==> src/rtl/hazard_pkg.sv <==
`default_nettype none
// ============================================================================
//  Module      : hazard_pkg
//  Description : Shared encodings for the pipeline hazard control unit:
//                forward-select codes and branch-wait FSM states.
//  Revision    : 1.0 - initial release
// ============================================================================
package hazard_pkg;

    // Forward-select codes driven per decode-stage operand
    localparam logic [1:0] c_FWD_NONE = 2'b00;
    localparam logic [1:0] c_FWD_WB   = 2'b01;
    localparam logic [1:0] c_FWD_MEM  = 2'b10;

    // Saturation ceiling of the stall performance counter
    localparam logic [15:0] c_STALL_CNT_MAX = 16'hFFFF;

    // Control-flow FSM: normal issue, or waiting for a branch outcome
    typedef enum logic [0:0] {
        ST_RUN     = 1'b0,
        ST_BR_WAIT = 1'b1
    } hzState_t;

endpackage
`default_nettype wire

==> src/rtl/hazard_ctrl_unit_fwd_match.sv <==
`default_nettype none
// ============================================================================
//  Module      : fwd_match
//  Description : Per-operand hazard matcher. Produces the forward select for
//                one decode-stage source and flags a load-use conflict on it.
//  Revision    : 1.0 - initial release
// ============================================================================
module fwd_match
    import hazard_pkg::*;
#(
    parameter int REG_AW   = 3,
    parameter int ZERO_REG = 0
) (
    input  logic [REG_AW-1:0] i_srcAddr,
    input  logic              i_srcVld,
    input  logic [REG_AW-1:0] i_exRd,
    input  logic              i_exMemread,
    input  logic [REG_AW-1:0] i_memRd,
    input  logic              i_memRegwrite,
    input  logic [REG_AW-1:0] i_wbRd,
    input  logic              i_wbRegwrite,
    output logic [1:0]        o_fwdSel,
    output logic              o_loadUse
);

    // An operand takes part in hazard detection only if it is really read
    // and is not the hardwired zero register.
    logic w_live;

    // Forward select with MEM over WB priority, plus load-use detection
    always_comb begin
        w_live    = i_srcVld && !((ZERO_REG != 0) && (i_srcAddr == '0));
        o_fwdSel  = c_FWD_NONE;
        o_loadUse = 1'b0;
        if (w_live) begin
            if (i_memRegwrite && (i_srcAddr == i_memRd)) begin
                o_fwdSel = c_FWD_MEM;
            end else if (i_wbRegwrite && (i_srcAddr == i_wbRd)) begin
                o_fwdSel = c_FWD_WB;
            end
            o_loadUse = i_exMemread && (i_srcAddr == i_exRd);
        end
    end

endmodule
`default_nettype wire

==> src/rtl/hazard_ctrl_unit.sv <==
`default_nettype none
// ============================================================================
//  Module      : hazard_ctrl_unit
//  Description : Pipeline hazard controller: operand forwarding, load-use
//                stall, branch/jump wait with timeout, stall-cycle counter.
//  Revision    : 1.0 - initial release
// ============================================================================
module hazard_ctrl_unit
    import hazard_pkg::*;
#(
    parameter int REG_AW   = 3,
    parameter int NUM_SRC  = 2,
    parameter int BR_LAT   = 2,
    parameter int ZERO_REG = 0
) (
    input  logic                      clk,
    input  logic                      reset,
    input  logic [NUM_SRC*REG_AW-1:0] src_addr,
    input  logic [NUM_SRC-1:0]        src_vld,
    input  logic [REG_AW-1:0]         ex_rd,
    input  logic                      ex_memread,
    input  logic [REG_AW-1:0]         mem_rd,
    input  logic                      mem_regwrite,
    input  logic [REG_AW-1:0]         wb_rd,
    input  logic                      wb_regwrite,
    input  logic                      branch_d,
    input  logic                      jump_d,
    input  logic                      br_resolved,
    output logic [2*NUM_SRC-1:0]      fwd_sel,
    output logic                      stall_f,
    output logic                      stall_d,
    output logic                      flush_d,
    output logic                      flush_e,
    output logic [15:0]               stall_cnt
);

    localparam logic [3:0] c_BR_LAT = 4'(BR_LAT);

    logic [NUM_SRC-1:0] w_loadUse;
    logic               w_lwHit;

    hzState_t   r_state;
    hzState_t   w_stateNext;
    logic [3:0] r_brCnt;
    logic [3:0] w_brCntNext;
    logic [15:0] r_stallCnt;

    logic w_stallF;
    logic w_stallD;
    logic w_flushD;
    logic w_flushE;

    for (genvar gi = 0; gi < NUM_SRC; gi++) begin : g_fwd
        fwd_match #(
            .REG_AW   (REG_AW),
            .ZERO_REG (ZERO_REG)
        ) u_fwd_match (
            .i_srcAddr     (src_addr[gi*REG_AW +: REG_AW]),
            .i_srcVld      (src_vld[gi]),
            .i_exRd        (ex_rd),
            .i_exMemread   (ex_memread),
            .i_memRd       (mem_rd),
            .i_memRegwrite (mem_regwrite),
            .i_wbRd        (wb_rd),
            .i_wbRegwrite  (wb_regwrite),
            .o_fwdSel      (fwd_sel[gi*2 +: 2]),
            .o_loadUse     (w_loadUse[gi])
        );
    end

    assign w_lwHit = |w_loadUse;

    // Next-state and control outputs; load-use wins over a decode branch,
    // which simply stays held in decode until the load clears.
    always_comb begin
        w_stateNext = r_state;
        w_brCntNext = r_brCnt;
        w_stallF    = 1'b0;
        w_stallD    = 1'b0;
        w_flushD    = 1'b0;
        w_flushE    = 1'b0;
        case (r_state)
            ST_RUN: begin
                if (w_lwHit) begin
                    w_stallF = 1'b1;
                    w_stallD = 1'b1;
                    w_flushE = 1'b1;
                end else if (branch_d || jump_d) begin
                    w_stateNext = ST_BR_WAIT;
                    w_brCntNext = c_BR_LAT;
                end
            end
            ST_BR_WAIT: begin
                w_stallF    = 1'b1;
                w_flushD    = 1'b1;
                w_brCntNext = r_brCnt - 4'd1;
                // <= 1 also guards against a wait that was never loaded
                if (br_resolved || (r_brCnt <= 4'd1)) begin
                    w_stateNext = ST_RUN;
                    w_brCntNext = 4'd0;
                end
            end
        endcase
        if (reset) begin
            w_stallF = 1'b0;
            w_stallD = 1'b0;
            w_flushD = 1'b0;
            w_flushE = 1'b0;
        end
    end

    // FSM state and branch-wait countdown
    always_ff @(posedge clk) begin
        if (reset) begin
            r_state <= ST_RUN;
            r_brCnt <= 4'd0;
        end else begin
            r_state <= w_stateNext;
            r_brCnt <= w_brCntNext;
        end
    end

    // Saturating count of cycles in which the PC is held
    always_ff @(posedge clk) begin
        if (reset) begin
            r_stallCnt <= 16'd0;
        end else if (w_stallF && (r_stallCnt != c_STALL_CNT_MAX)) begin
            r_stallCnt <= r_stallCnt + 16'd1;
        end
    end

    assign stall_f   = w_stallF;
    assign stall_d   = w_stallD;
    assign flush_d   = w_flushD;
    assign flush_e   = w_flushE;
    assign stall_cnt = r_stallCnt;

endmodule
`default_nettype wire

==> config.mk <==
export PLATFORM = ihp-sg13g2
export DESIGN_NAME = hazard_ctrl_unit
export DESIGN_NICKNAME = d
export VERILOG_FILES = /design/src/rtl/hazard_pkg.sv /design/src/rtl/hazard_ctrl_unit_fwd_match.sv /design/src/rtl/hazard_ctrl_unit.sv
export SDC_FILE = /design/constraint.sdc
export NUM_CORES = 1
export LEC_CHECK = 0
export BUFFER_PORTS_ARGS = -buffer_cell sg13g2_buf_2
export CORE_UTILIZATION = 38
export DETAILED_ROUTE_END_ITERATION = 16
export GPL_TIMING_DRIVEN = 0
export HOLD_SLACK_MARGIN = 0.1
export SETUP_SLACK_MARGIN = 0.02
export SYNTH_ARGS = -nofsm -noshare
export SYNTH_HDL_FRONTEND = slang
export SYNTH_HIERARCHICAL = 1
export SYNTH_SLANG_ARGS = --single-unit
==> constraint.sdc <==
create_clock -name clk -period 1.5 [get_ports clk]
set_input_delay 0.15 -clock clk [delete_from_list [all_inputs] [get_ports clk]]
set_output_delay 0.15 -clock clk [all_outputs]
set_load 0.03 [all_outputs]
=== Word level (Yosys, flattened, before mapping) ===
Index checks and enable logic that the tools add are counted.

* Multiplexer cells: 23
* Bitwise gates (word level): 1
* Divide/modulo/power cells: 0
* Reduce and logical (&&, ||, !) cells: 11
* Order comparisons: 1
* Add/sub/neg operators: 2
* $mul: 0
* Shifts and indexed selects: 0
* Equality and inequality tests: 9

{| class="wikitable"
|+ Operator list
! cell !! number
|-
| $eq A3 B3 Y1 || 6
|-
| $add A16 B1 Y16 const B || 1
|-
| $ne A16 B16 Y1 const B || 1
|-
| $mux W1 || 13
|-
| $mux W4 || 3
|-
| $mux W2 || 4
|-
| $pmux W4 S2 || 1
|-
| $logic_and A1 B1 Y1 || 7
|-
| $le A4 B1 Y1 const B || 1
|-
| $ne A2 B2 Y1 const B || 2
|-
| $pmux W1 S2 || 2
|-
| $sub A4 B1 Y4 const B || 1
|-
| $logic_or A1 B1 Y1 || 2
|-
| $reduce_and A2 Y1 || 1
|-
| $reduce_or A2 Y1 || 1
|-
| $not A1 Y1 || 1
|}

* RAM bits: 0
* Flip-flop bits (word level): 21
* Bits of input ports: 25
* Memory bits (read-only): 0
* Memories kept: 0
* Word-level logic and storage cells: 50
* Latch bits: 0

=== Longest topological paths before layout ===
Gate-level depths: netlist of run 1.

* Word-level depth: 8
* Mapped depth: 7
* Gate-level depth less buffers: 7

=== By module ===
Netlist of run 1, hierarchy kept.

{| class="wikitable"
|+ By module, submodules not included
! module !! sequential area each (µm²) !! times used !! area an instance (µm²) !! cells each
|-
| hazard_ctrl_unit || 1,028.8 || 1 || 2,126.4 || 136
|-
| fwd_match || 0.0 || 2 || 192.3 || 15
|}

=== Worst setup path before layout of run 1 ===
Ideal clock, no wire load.

* Kind: input to register
* Start point: input src_addr[1]
* End point: register r_stallCnt[12] (netlist: stall_cnt[12])
* Arrival time: 1.219 ns
* Setup time: 0.122 ns
* Cell stages on the path: 7
* Setup slack: 0.159 ns
* Cells stage by stage: xnor2_1 -> nand3_1 -> nor3_1 -> nor3_1 -> nor4_2 -> and4_1 -> mux2_1

* Longest elaborated chain between the ends: 8

{| class="wikitable"
|+ RTL lines
! what !! RTL line !! RTL
|-
| from (decl) || hazard_ctrl_unit.sv:18 || <nowiki>input logic [NUM_SRC*REG_AW-1:0] src_addr,</nowiki>
|-
| $eq A3 B3 Y1 || hazard_ctrl_unit_fwd_match.sv:41 || <nowiki>o_loadUse = i_exMemread && (i_srcAddr == i_exRd);</nowiki>
|-
| $logic_and A1 B1 Y1 || hazard_ctrl_unit_fwd_match.sv:41 ||
|-
| $mux W1 || hazard_ctrl_unit_fwd_match.sv:35 || <nowiki>if (w_live) begin</nowiki>
|-
| named net w_loadUse[0] || hazard_ctrl_unit.sv:39 || <nowiki>logic [NUM_SRC-1:0] w_loadUse;</nowiki>
|-
| $reduce_or A2 Y1 || hazard_ctrl_unit.sv:71 || <nowiki>assign w_lwHit = |w_loadUse;</nowiki>
|-
| $mux W1 || hazard_ctrl_unit.sv:84 || <nowiki>if (w_lwHit) begin</nowiki>
|-
| $pmux W1 S2 || hazard_ctrl_unit.sv:82 || <nowiki>case (r_state)</nowiki>
|-
| $mux W1 || hazard_ctrl_unit.sv:104 || <nowiki>if (reset) begin</nowiki>
|-
| $logic_and A1 B1 Y1 || hazard_ctrl_unit.sv:127 || <nowiki>end else if (w_stallF && (r_stallCnt != c_STALL_CNT_MAX)) begin</nowiki>
|-
| to (signal assigned) || hazard_ctrl_unit.sv:128 || <nowiki>r_stallCnt <= r_stallCnt + 16'd1;</nowiki>
|-
| to (decl) || hazard_ctrl_unit.sv:46 || <nowiki>logic [15:0] r_stallCnt;</nowiki>
|}

The timed path passes the listed nets, and every way through them passes these cells.
A chain may end at the register's enable or synchronous reset.

=== Worst setup path in the final report of run 1 ===
Same ends and word-level chain as after synthesis.

==> impl_summary.md, run 1 <==
Run status
The flow ran to the end, and the final reports show no timing, DRC or antenna violations.

GRT
In the global route stage, overall resource usage came out at just over 5%. Entering global routing, the biggest net connects 9 pins. The via count of the first global-routing pass came to 1324. The highest-utilization routing layer at the global route stage is Metal2. The number of antenna violations at the first check in global routing is 0. The first-pass GRT wire length is about 7800 um. Global routing consumed, on the Metal4 layer, 0% of the routing resources.

The residual overflow from global routing is 0. The routing usage on Metal3 is approximately 7.6%. For this run, global-route usage on Metal2 was measured as 13.9%.

Floorplanning
The core box area is ~6400 sq um. The initial cell density of the core is about 39%. The area enclosed by the die boundary is 13500 sq um.

The number of top-level pins is approximately 50. For this floorplan the total number of well-tap instances is 0. The die is 116 um wide. The vertical die dimension is 116 um. After floorplanning, the core was divided into 21 placement rows.

CTS
Clock-pin slew was measured on the worst setup and hold paths at about 50 ps. The maximum clock insertion buffer count is 2. The number of post-CTS setup repair buffers is 0. For this design, the CTS-stage hold fixing added 0 buffers. The CTS tree is built.

The H-tree generated during clock tree synthesis spans 2 levels. The number of buffers created by CTS is 5. CTS placed an instance of buf_4 at the clock tree root. The CTS sink count is 21. The latest clock arrival within the worst-skew pair is 190 ps.

Detailed routing
The final routed wire length divided by cell count is ~20 um. Using the TritonRoute via totals, the vias-per-cell ratio works out to between 5 and 6. The post-route DRC violation count is 0. Before antenna repair, the detailed router went through 4 iterations. In this run the remaining antenna-violating nets after routing total 0. The Metal4 layer wire length in the routed design is 137 um. After detailed routing, the wire length on Metal2 is roughly 2800 um. The first routing iteration left between 60 and 70 violations. The wire length on Metal3 is around 2000 um. The routed wire length is between 4000 and 5000 um.

The final route contains 1316 vias.

Synthesis
The top cell type by total area after synthesis is dfrbpq_1. In the post-synthesis netlist, the cell with the most instances is dfrbpq_1. The synthesized area per cell is approximately 15 sq um. The synthesized design devotes to its leading area cell type roughly two fifths of total area. The count of yosys warnings during synthesis is 5. Among all flip-flop cells after synthesis, the most frequent one is dfrbpq_1.

By area the synthesized netlist is led by dfrbpq_1 (41%), xnor2_1 (5.8%), nor3_1 (5.1%). Of the synthesized area, sequential elements account for between 40% and 50%. Sorting the synthesized cells by how often they occur yields dfrbpq_1 (21), nor2_1 (15), nor3_1 (14), a21oi_1 (13). Counting every instance in the synthesized netlist gives 166. Synthesis inferred 21 register bits. The netlist area before placement is between 2000 and 3000 sq um.

The number of different library cells in the post-synthesis netlist is 29.

Worst hold path
The tightest min-delay check is of the in2reg type.

STA
Setup repair after global routing left no endpoint under its margin. The post-route fraction of the period consumed by the critical path is between 80 and 90%. The final number of max-transition violations was 0. The time the final worst path needs with I/O delays and setup is roughly 1300 ps. The max-fanout violation count is 0. After routing, the total negative slack on setup checks comes to 0 ps.

Headroom to the max-slew limit came out at just under 90%. The post-route clock skew is around 5.4 ps. The maximum achievable frequency is between 0.7 and 0.8 GHz. The slew at the pin with the worst max-slew slack is a little under 300 ps. The final hold violation count came to 0. The total setup violations reported at the end of the flow is 0.

Layout
The number of filler instances in the final layout is 403. The final cell area excluding filler cells is roughly 3200 sq um. The fraction of final layout cells with drive strength greater than 1 is between 20% and 30%. The net total in the final layout is roughly 270. The repair_antennas step left the layout with diodes totalling 0. Relative to the synthesized area, the layout overhead comes to 27.8%.

Summing all flip-flop and latch instances after layout gives ~1000 sq um. In the final layout, the multi-input gates occupy around 1400 sq um.

Worst setup path
Data arrives at the worst endpoint at between 1000 and 1500 ps. The critical path startpoint category is an input pin. In this run the worst path has a maximum fanout of 8. The category of the worst setup path capture point is a flip-flop. The critical path class is in2reg. The required time reported for the critical path endpoint is 1580 ps.

Placement
The routability congestion estimate is ~0.5. The detailed placer's ending HPWL is between 4000 and 5000 um. The standard cell area after detailed placement is around 3100 sq um. Buffers placed on the I/O ports in this run total 47.

Job
The number of max-cap violations is 0.

Pwr
The total leakage power is approximately 0.21 uW. The power per standard cell area is 365 nW/um^2. The worst-case IR drop observed on VDD is between 0.002 and 0.003 V.
layer usage:
layer   up-vias  part of all wire [%]
Metal1      742                     -
Metal2      546                    57
Metal3       28                    40
Metal4        0                   2.8
Metal5        -                     0
stage by stage:
stage                     hold slack, ps  setup WS [ps]  util [%]  instances  total power, uW
final                                202            187      50.1        244             1170
after CTS                            190           80.6      49.9        244             1180
after global routing                 193           65.1      50.1        244             1220
after global placement               273           -142      48.2        233              921
after floorplan                      256            159         -        186              870
after detailed placement             273           -120      48.5        236              924
final timing paths:
| check | startpoint | end | slack, ps | cells after the start |
|---|---|---|---|---|
| setup / recovery | src_addr[1] | stall_cnt[12] | 190 | 9 |
| hold / removal | br_resolved | r_brCnt[0] | 200 | 3 |
| setup reg to reg | stall_cnt[7] | stall_cnt[12] | 200 | 4 |
| hold reg to reg | r_brCnt[3] | r_brCnt[3] | 280 | 1 |
flip-flops by register name, indices dropped and copies added (netlist names):
| register | count |
|---|---|
| r_brCnt | 4 |
| r_state | 1 |
| stall_cnt | 16 |
kinds of logic (layout without fill, tap and decap cells):
logic type / Yosys count / after routing / share of synthesized area (%)
multiplexers: 5 / 5 / 3.61
flip-flops: 21 / 21 / 41.0
AO/OA/AOI/OAI: 25 / 25 / 9.68
other: 1 / 21 / 0.289
buffers and inverters: 14 / 72 / 3.40
XOR/XNOR: 18 / 18 / 10.4
AND/OR/NAND/NOR: 82 / 82 / 31.6
area by class of cell:
cell class              instances  share of cell area, %
clock buffers                   5                   2.26
multi-input cells             130                   43.8
tie cells                      21                   4.75
plain buffers                   4                  0.961
flip-flops and latches         21                   32.1
repair buffers                 50                   14.0
clock inverters                 3                  0.509
inverters                      10                   1.70
critical path, stage by stage:
cell,delay [ps]
buf_2,80
xnor2_1,100
nand3_1,110
nor3_2,120
nor3_1,120
nor4_2,190
buf_2,170
and4_1,190
mux2_1,160
cell usage in the layout, fill, tap and decap left out:
| cell | netlist | layout |
|---|---|---|
| a21oi_1 | 13 | 13 |
| tiehi | 1 | 21 |
| inv_1 | 10 | 13 |
| o21ai_1 | 8 | 8 |
| nor2_1 | 15 | 15 |
| dfrbpq_1 | 21 | 21 |
| a221oi_1 | 2 | 2 |
| xnor2_1 | 10 | 10 |
| nand2b_1 | 3 | 3 |
| nor2b_1 | 6 | 6 |
| or2_1 | 4 | 4 |
| buf_2 | 1 | 49 |
| nor4_1 | 6 | 6 |
| nor3_2 | 1 | 3 |
| mux2_1 | 5 | 5 |
| nand3_1 | 8 | 8 |
| and4_1 | 3 | 3 |
| nand2_1 | 6 | 6 |
| nor3_1 | 14 | 12 |
| a21o_1 | 1 | 1 |
| and3_1 | 2 | 2 |
| or3_1 | 2 | 2 |
| buf_1 | 3 | 5 |
| xor2_1 | 8 | 8 |
| nand4_1 | 5 | 5 |
| a22oi_1 | 1 | 1 |
| nor4_2 | 2 | 2 |
| buf_4 | 0 | 5 |
| and2_1 | 4 | 4 |
| or4_1 | 1 | 1 |
power by group:
part / switching [uW] / internal (uW)
sequential: 8.33 / 773
clock: 125 / 129
combinational: 78.2 / 58.3
repair_timing:
item,4_1_cts,5_1_grt
setup endpoints to repair,0,5
hold endpoints to repair,0,0
gates resized for setup,0,3
Note: power is estimated with default switching activity, not from simulation.
==> run 2: changes to the inputs <==
- PLACE_DENSITY: unset -> 0.67
==> impl_summary.md, run 2 (synthesis results as in run 1) <==
Run status
Status: complete, no violations (unchanged).

STA
Unrepaired setup endpoints after global routing: false (unchanged). The final number of max-transition violations is 0 (unchanged). The post-route clock skew is 4.99 ps (was 5.37 ps). The final hold violation count is 0 (unchanged). The max-fanout violation count came to 0 (unchanged). The relative max-transition margin is 87.9% (was 88.3%).

The final hold slack is 204 ps (was 202 ps). The maximum achievable frequency is 0.731 GHz (was 0.762 GHz). The time the final worst path needs with I/O delays and setup came to 1370 ps (was 1310 ps). The total setup violations reported at the end of the flow is 0 (unchanged). The post-route fraction of the period consumed by the critical path is 91.1% (was 87.5%). The slew at the pin with the worst max-slew slack is 302 ps (was 294 ps).

Worst setup path
The peak per-stage delay on the critical path is 200 ps (was 190 ps). The arrival time of data at the critical path endpoint came to 1440 ps (was 1390 ps). The critical path class was in2reg (unchanged). The worst setup path startpoint is src_addr[4] (was src_addr[1]).

The end of the worst register-to-register path is stall_cnt[12] (unchanged). The most frequent cell on the critical path is buf_2 (unchanged). The beginning of the worst register-to-register path is stall_cnt[7] (unchanged). The top cell family by delay on the critical path is simple AND/OR/NAND/NOR gates (unchanged). The depth of the worst register-to-register path is 4 (unchanged). The category of the worst setup path capture point is a flip-flop (unchanged).

Critical Path, Cell by Cell: buf_2, xnor2_1, nand3_1, nor3_1, nor3_2, nor4_2, buf_2, and4_1, mux2_1 (was buf_2, xnor2_1, nand3_1, nor3_2, nor3_1, nor4_2, buf_2, and4_1, mux2_1). The number of buffers and inverters on the critical path is 2 (unchanged). The largest driver fanout on the critical path is 8 (unchanged). The setup slack of the worst register-to-register path was 250 ps (was 200 ps). The required time reported for the critical path endpoint was 1580 ps (about the same). The critical path startpoint category is an input pin (unchanged). The master of the slowest instance on the critical path is nor4_2 (unchanged).

Floorplanning
The vertical die dimension was 116 um (unchanged). The well-tap cell count is 0 (unchanged). The number of top-level pins is 49 (unchanged). The die outline width was 116 um (unchanged).

The area enclosed by the die boundary came to 13500 sq um (unchanged). The site row count was 21 (unchanged). The initial cell density of the core is 39.2% (unchanged). The core box area is 6400 sq um (unchanged).

CTS
The maximum clock insertion buffer count was 2 (unchanged). The cell at the root of the clock tree is buf_4 (unchanged). The post-cts hold buffer count is 0 (unchanged).

The clock-pin slew of the registers on the worst-case setup and hold paths is 40 ps (was 50 ps). The number of buffers created by CTS is 5 (unchanged). The CTS tree is built (unchanged). The depth of the CTS H-tree is 2 (unchanged). The latest clock arrival within the worst-skew pair is 190 ps (about the same).

The CTS sink count is 21 (unchanged).

Placement
The standard cell area after detailed placement is 3100 sq um (unchanged). The detailed placer's ending HPWL was 4120 um (was 4110 um). The count of buffers from port buffering was 47 (unchanged). The routability congestion estimate is 0.502 (about the same).

GRT
The residual overflow from global routing is 0 (unchanged). The number of antenna violations at the first check in global routing is 0 (unchanged). The maximum number of pins on one net before global-route repair is 9 (unchanged).

The combined global-route utilization of all metal layers was 5.08% (was 5.15%). The via count of the first global-routing pass is 1333 (was 1324). The first-pass GRT wire length came to 7780 um (was 7840 um).

Pwr
The internal cell power is 960 uW (about the same). The final total power is 1170 uW (about the same). The sequential fraction of design power was 66.5% (was 66.7%).

The worst voltage drop across the vdd grid is 0.00415 V (was 0.00263 V). The net switching fraction of the power came to 18.2% (was 18.0%). The clock network fraction of design power was 21.9% (was 21.6%). The total leakage power is 0.208 uW (was 0.207 uW).

The combinational share of power was 11.6% (was 11.7%). The switching component of the power came to 214 uW (was 211 uW). The power per standard cell area was 365 nW/um^2 (about the same).

Worst hold path
The worst hold path cell count is 3 (unchanged). The launch instance of the worst min-delay path is br_resolved (unchanged). The worst min-delay path category is in2reg (unchanged). The terminating pin of the worst hold path is r_brCnt[0] (unchanged).

Layout
The flip-flop count of the largest register, all copies and words added was 16 (unchanged). The area growth from synthesis to layout was 28.3% (was 27.8%). Commonest cells after routing, fill and taps aside: buf_2 (49), dfrbpq_1 (21), tiehi (21), nor2_1 (15) (unchanged). The number of antenna diodes came to 0 (unchanged). The fraction of final layout cells with drive strength greater than 1 is 24.6% (was 24.2%). The number of filler instances in the final layout is 402 (was 403). The final cell area excluding filler cells is 3220 sq um (was 3210 sq um). The most frequent standard cell in the layout excluding fill and tap cells is buf_2 (unchanged). The net total in the final layout is 268 (unchanged).

Detailed routing
The final routed wire length divided by cell count was 20.5 um (was 20.4 um). The post-route DRC violation count came to 0 (unchanged). The post-route antenna net violation count was 0 (unchanged). The routed wire length came to 5010 um (was 4980 um). The number of search-and-repair iterations in the first detailed-routing pass is 4 (unchanged). The per-cell via count in the routed design is 5.32 (was 5.39). The violation count after the first detailed-routing iteration was 56 (was 63). The routed via count was 1299 (was 1316).

Job
The number of max-cap violations is 0 (unchanged).
run 2: cell count changes in the layout (fill, tap and decap cells not counted):
cell | before | now
nor4_1 | 6 | 5
nor4_2 | 2 | 3
run 2: worst max-delay path by stage:
stage	end	slack (ps)	depth (start not counted)
2_1_floorplan	stall_cnt[12]	160	7
3_3_place_gp	stall_cnt[12]	-130	8
3_5_place_dp	stall_cnt[12]	-130	9
4_1_cts	stall_cnt[12]	70	9
5_1_grt	stall_cnt[12]	10	9
6_report	stall_cnt[12]	130	9
run 2: routing by layer:
metal / vias to the layer above / wire length (um) / part of all wire, % / track usage (%)
Metal2: 554 / 2900 / 58 / 13.2
Metal3: 11 / 2050 / 41 / 7.65
Metal4: 0 / 55 / 1.1 / 0.175
Metal5: - / 0 / 0 / 0
Metal1: 734 / - / - / -
run 2: layout make-up:
cell class	instances	area, sq um	share of cell area (%)
tie cells	21	152	4.73
multi-input cells	130	1420	43.9
repair buffers	50	450	14.0
flip-flops and latches	21	1030	31.9
clock buffers	5	72.6	2.25
plain buffers	4	30.8	0.958
clock inverters	3	16.3	0.507
inverters	10	54.4	1.69
run 2: repair_timing:
action / CTS / global route
gates resized for setup: 0 / 4
setup buffers: 0 / 0
endpoints found under the setup margin: 0 / 5
run 2: stage by stage:
stage	worst slack (ps)	setup TNS, ps	instances	util, %
floorplan	159	0	186	-
global placement	-133	-320	233	48.2
detailed placement	-132	-313	236	48.5
CTS	68.3	0	244	49.9
global route	14.9	0	244	50.3
finish	133	0	244	50.3
run 2: power groups by stage:
stage	Sequential, uW	Clock, uW	Combinational (uW)
4_1_cts	781	266	134
6_report	781	257	136
3_5_place_dp	791	0	134
2_1_floorplan	792	0	77.3
5_1_grt	782	281	151
3_3_place_gp	791	0	131
run 2: worst min-delay path, stage by stage:
cell,delay (ps)
buf_2,60
or3_1,100
o21ai_1,50
==> run 3: changes to the inputs <==
- GPL_TIMING_DRIVEN: 0 -> unset
==> impl_summary.md, run 3 (synthesis results as in run 1) <==
Run status
Status: complete, no violations (unchanged).

STA
The max-fanout violation count is 0 (unchanged). The final number of max-transition violations is 0 (unchanged). Unrepaired setup endpoints after global routing: false (unchanged). The final setup slack of the worst path was 214 ps (was 133 ps).

The time the final worst path needs with I/O delays and setup was 1290 ps (was 1370 ps). The post-route fraction of the period consumed by the critical path is 85.7% (was 91.1%). The post-route clock skew was 3.87 ps (was 4.99 ps).

The relative max-transition margin is 87.9% (about the same). The total setup violations reported at the end of the flow is 0 (unchanged). The maximum achievable frequency is 0.778 GHz (was 0.731 GHz). The setup TNS is 0 ps (unchanged). The final hold violation count was 0 (unchanged). The slew at the pin with the worst max-slew slack is 304 ps (was 302 ps).

Layout
The net total in the final layout is 270 (was 268). The non-filler instance count after layout is 246 (was 244). The most frequent standard cell in the layout excluding fill and tap cells is buf_2 (unchanged). The flip-flop count of the largest register, all copies and words added is 16 (unchanged). The multi-input logic area came to 1390 sq um (was 1420 sq um). The number of antenna diodes was 0 (unchanged). The final cell area excluding filler cells is 3210 sq um (was 3220 sq um). The number of filler instances in the final layout is 394 (was 402).

The area growth from synthesis to layout is 27.8% (was 28.3%). Commonest cells after routing, fill and taps aside: buf_2 (49), dfrbpq_1 (21), tiehi (21), nor2_1 (15), nor3_1 (14) (was buf_2 (49), dfrbpq_1 (21), tiehi (21), nor2_1 (15)). The fraction of final layout cells with drive strength greater than 1 came to 23.2% (was 24.6%). The footprint of the flip-flops and latches was 1030 sq um (unchanged).

Floorplanning
The number of top-level pins is 49 (unchanged). The initial cell density of the core came to 39.2% (unchanged). The core box area is 6400 sq um (unchanged). The die outline width is 116 um (unchanged). The site row count was 21 (unchanged). The vertical die dimension is 116 um (unchanged).

The area enclosed by the die boundary is 13500 sq um (unchanged). The well-tap cell count came to 0 (unchanged).

CTS
The maximum clock insertion buffer count is 2 (unchanged). The number of buffers created by CTS is 5 (unchanged). The clock-pin slew of the registers on the worst-case setup and hold paths is 40 ps (about the same).

The post-cts hold buffer count is 0 (unchanged). The latest clock arrival within the worst-skew pair was 190 ps (about the same). The CTS sink count is 21 (unchanged).

The quantity of gates resized following cts is 0 (unchanged). The cell at the root of the clock tree is buf_4 (unchanged). The depth of the CTS H-tree was 2 (unchanged). The CTS tree is built (unchanged). The number of post-CTS setup repair buffers came to 0 (unchanged).

Detailed routing
The post-route antenna net violation count is 0 (unchanged). The wire length on Metal3 came to 1980 um (was 2050 um). The routed wire length is 4750 um (was 5010 um). The per-cell via count in the routed design is 5.20 (was 5.32). The routed via count was 1279 (was 1299).

The final routed wire length divided by cell count came to 19.3 um (was 20.5 um). The uppermost layer routed was Metal4 (unchanged). The post-route DRC violation count was 0 (unchanged). The number of search-and-repair iterations in the first detailed-routing pass came to 4 (unchanged). The Metal4 layer wire length in the routed design is 103 um (was 55 um). The violation count after the first detailed-routing iteration is 61 (was 56). The Metal2 layer wirelength in the final routing is 2670 um (was 2900 um).

GRT
The first-pass GRT wire length was 7450 um (was 7780 um). The maximum number of pins on one net before global-route repair came to 9 (unchanged). The via count of the first global-routing pass is 1268 (was 1333). The combined global-route utilization of all metal layers is 4.84% (was 5.08%). The residual overflow from global routing is 0 (unchanged).

The number of antenna violations at the first check in global routing is 0 (unchanged).

Worst setup path
The category of the worst setup path capture point was a flip-flop (unchanged). The critical path class was in2reg (unchanged). The top cell family by delay on the critical path is simple AND/OR/NAND/NOR gates (unchanged).

The critical path startpoint category is an input pin (unchanged). Critical Path, Cell by Cell: buf_2, xnor2_1, nand3_1, nor3_1, nor3_1, nor4_2, buf_1, nand3_1, a221oi_1 (was buf_2, xnor2_1, nand3_1, nor3_1, nor3_2, nor4_2, buf_2, and4_1, mux2_1). The number of buffers and inverters on the critical path is 2 (unchanged). The required time reported for the critical path endpoint was 1550 ps (was 1580 ps). The master of the slowest instance on the critical path is nor4_2 (unchanged). The peak per-stage delay on the critical path was 230 ps (was 200 ps). The arrival time of data at the critical path endpoint was 1330 ps (was 1440 ps). The largest driver fanout on the critical path was 6 (was 8).

Placement
The count of buffers from port buffering came to 48 (was 47). The placed cell count is 238 (was 236). The worst setup slack before clock tree synthesis is 37.1 ps (was -132 ps). The detailed placer's ending HPWL is 4060 um (was 4120 um).

The standard cell area after detailed placement is 3120 sq um (was 3100 sq um). The routability congestion estimate came to 0.508 (was 0.502).

Worst hold path
The worst min-delay path category is in2reg (unchanged).

Pwr
The worst voltage drop across the vdd grid is 0.00242 V (was 0.00415 V). The total leakage power is 0.210 uW (was 0.208 uW). The power per standard cell area is 362 nW/um^2 (was 365 nW/um^2).

Job
The number of max-cap violations came to 0 (unchanged).
-- run 3: worst paths after layout --
path | from | endpoint | slack (ps) | cells after the start
min | reset | stall_cnt[2] | 130 | 2
min reg2reg | r_brCnt[3] | r_brCnt[3] | 280 | 1
max | src_addr[1] | stall_cnt[14] | 210 | 9
max reg2reg | stall_cnt[10] | stall_cnt[12] | 250 | 4
-- run 3: where the power goes --
part / total [uW] / internal, uW / switching, uW
Sequential: 782 / 773 / 8.71
Clock: 247 / 129 / 118
Combinational: 134 / 59.6 / 74.7
-- run 3: routing by layer --
metal	vias to the layer above	global-route usage, %
Metal1	741	-
Metal2	521	12.6
Metal3	17	7.44
Metal4	0	0
Metal5	-	0
-- run 3: per-stage QoR --
step	power (uW)	hold WS (ps)	util (%)
after floorplan	870	256	-
final	1160	134	50.1
after global routing	1210	132	50.1
after global placement	924	271	48.8
after CTS	1170	125	50.1
after detailed placement	925	274	48.8
-- run 3: cell type report --
class / instances / area share, %
clock buffer: 5 / 2.26
inverter: 10 / 1.70
clock inverter: 3 / 0.509
tie: 21 / 4.75
multi-input combinational: 130 / 43.3
sequential: 21 / 32.1
timing repair buffer: 56 / 15.4
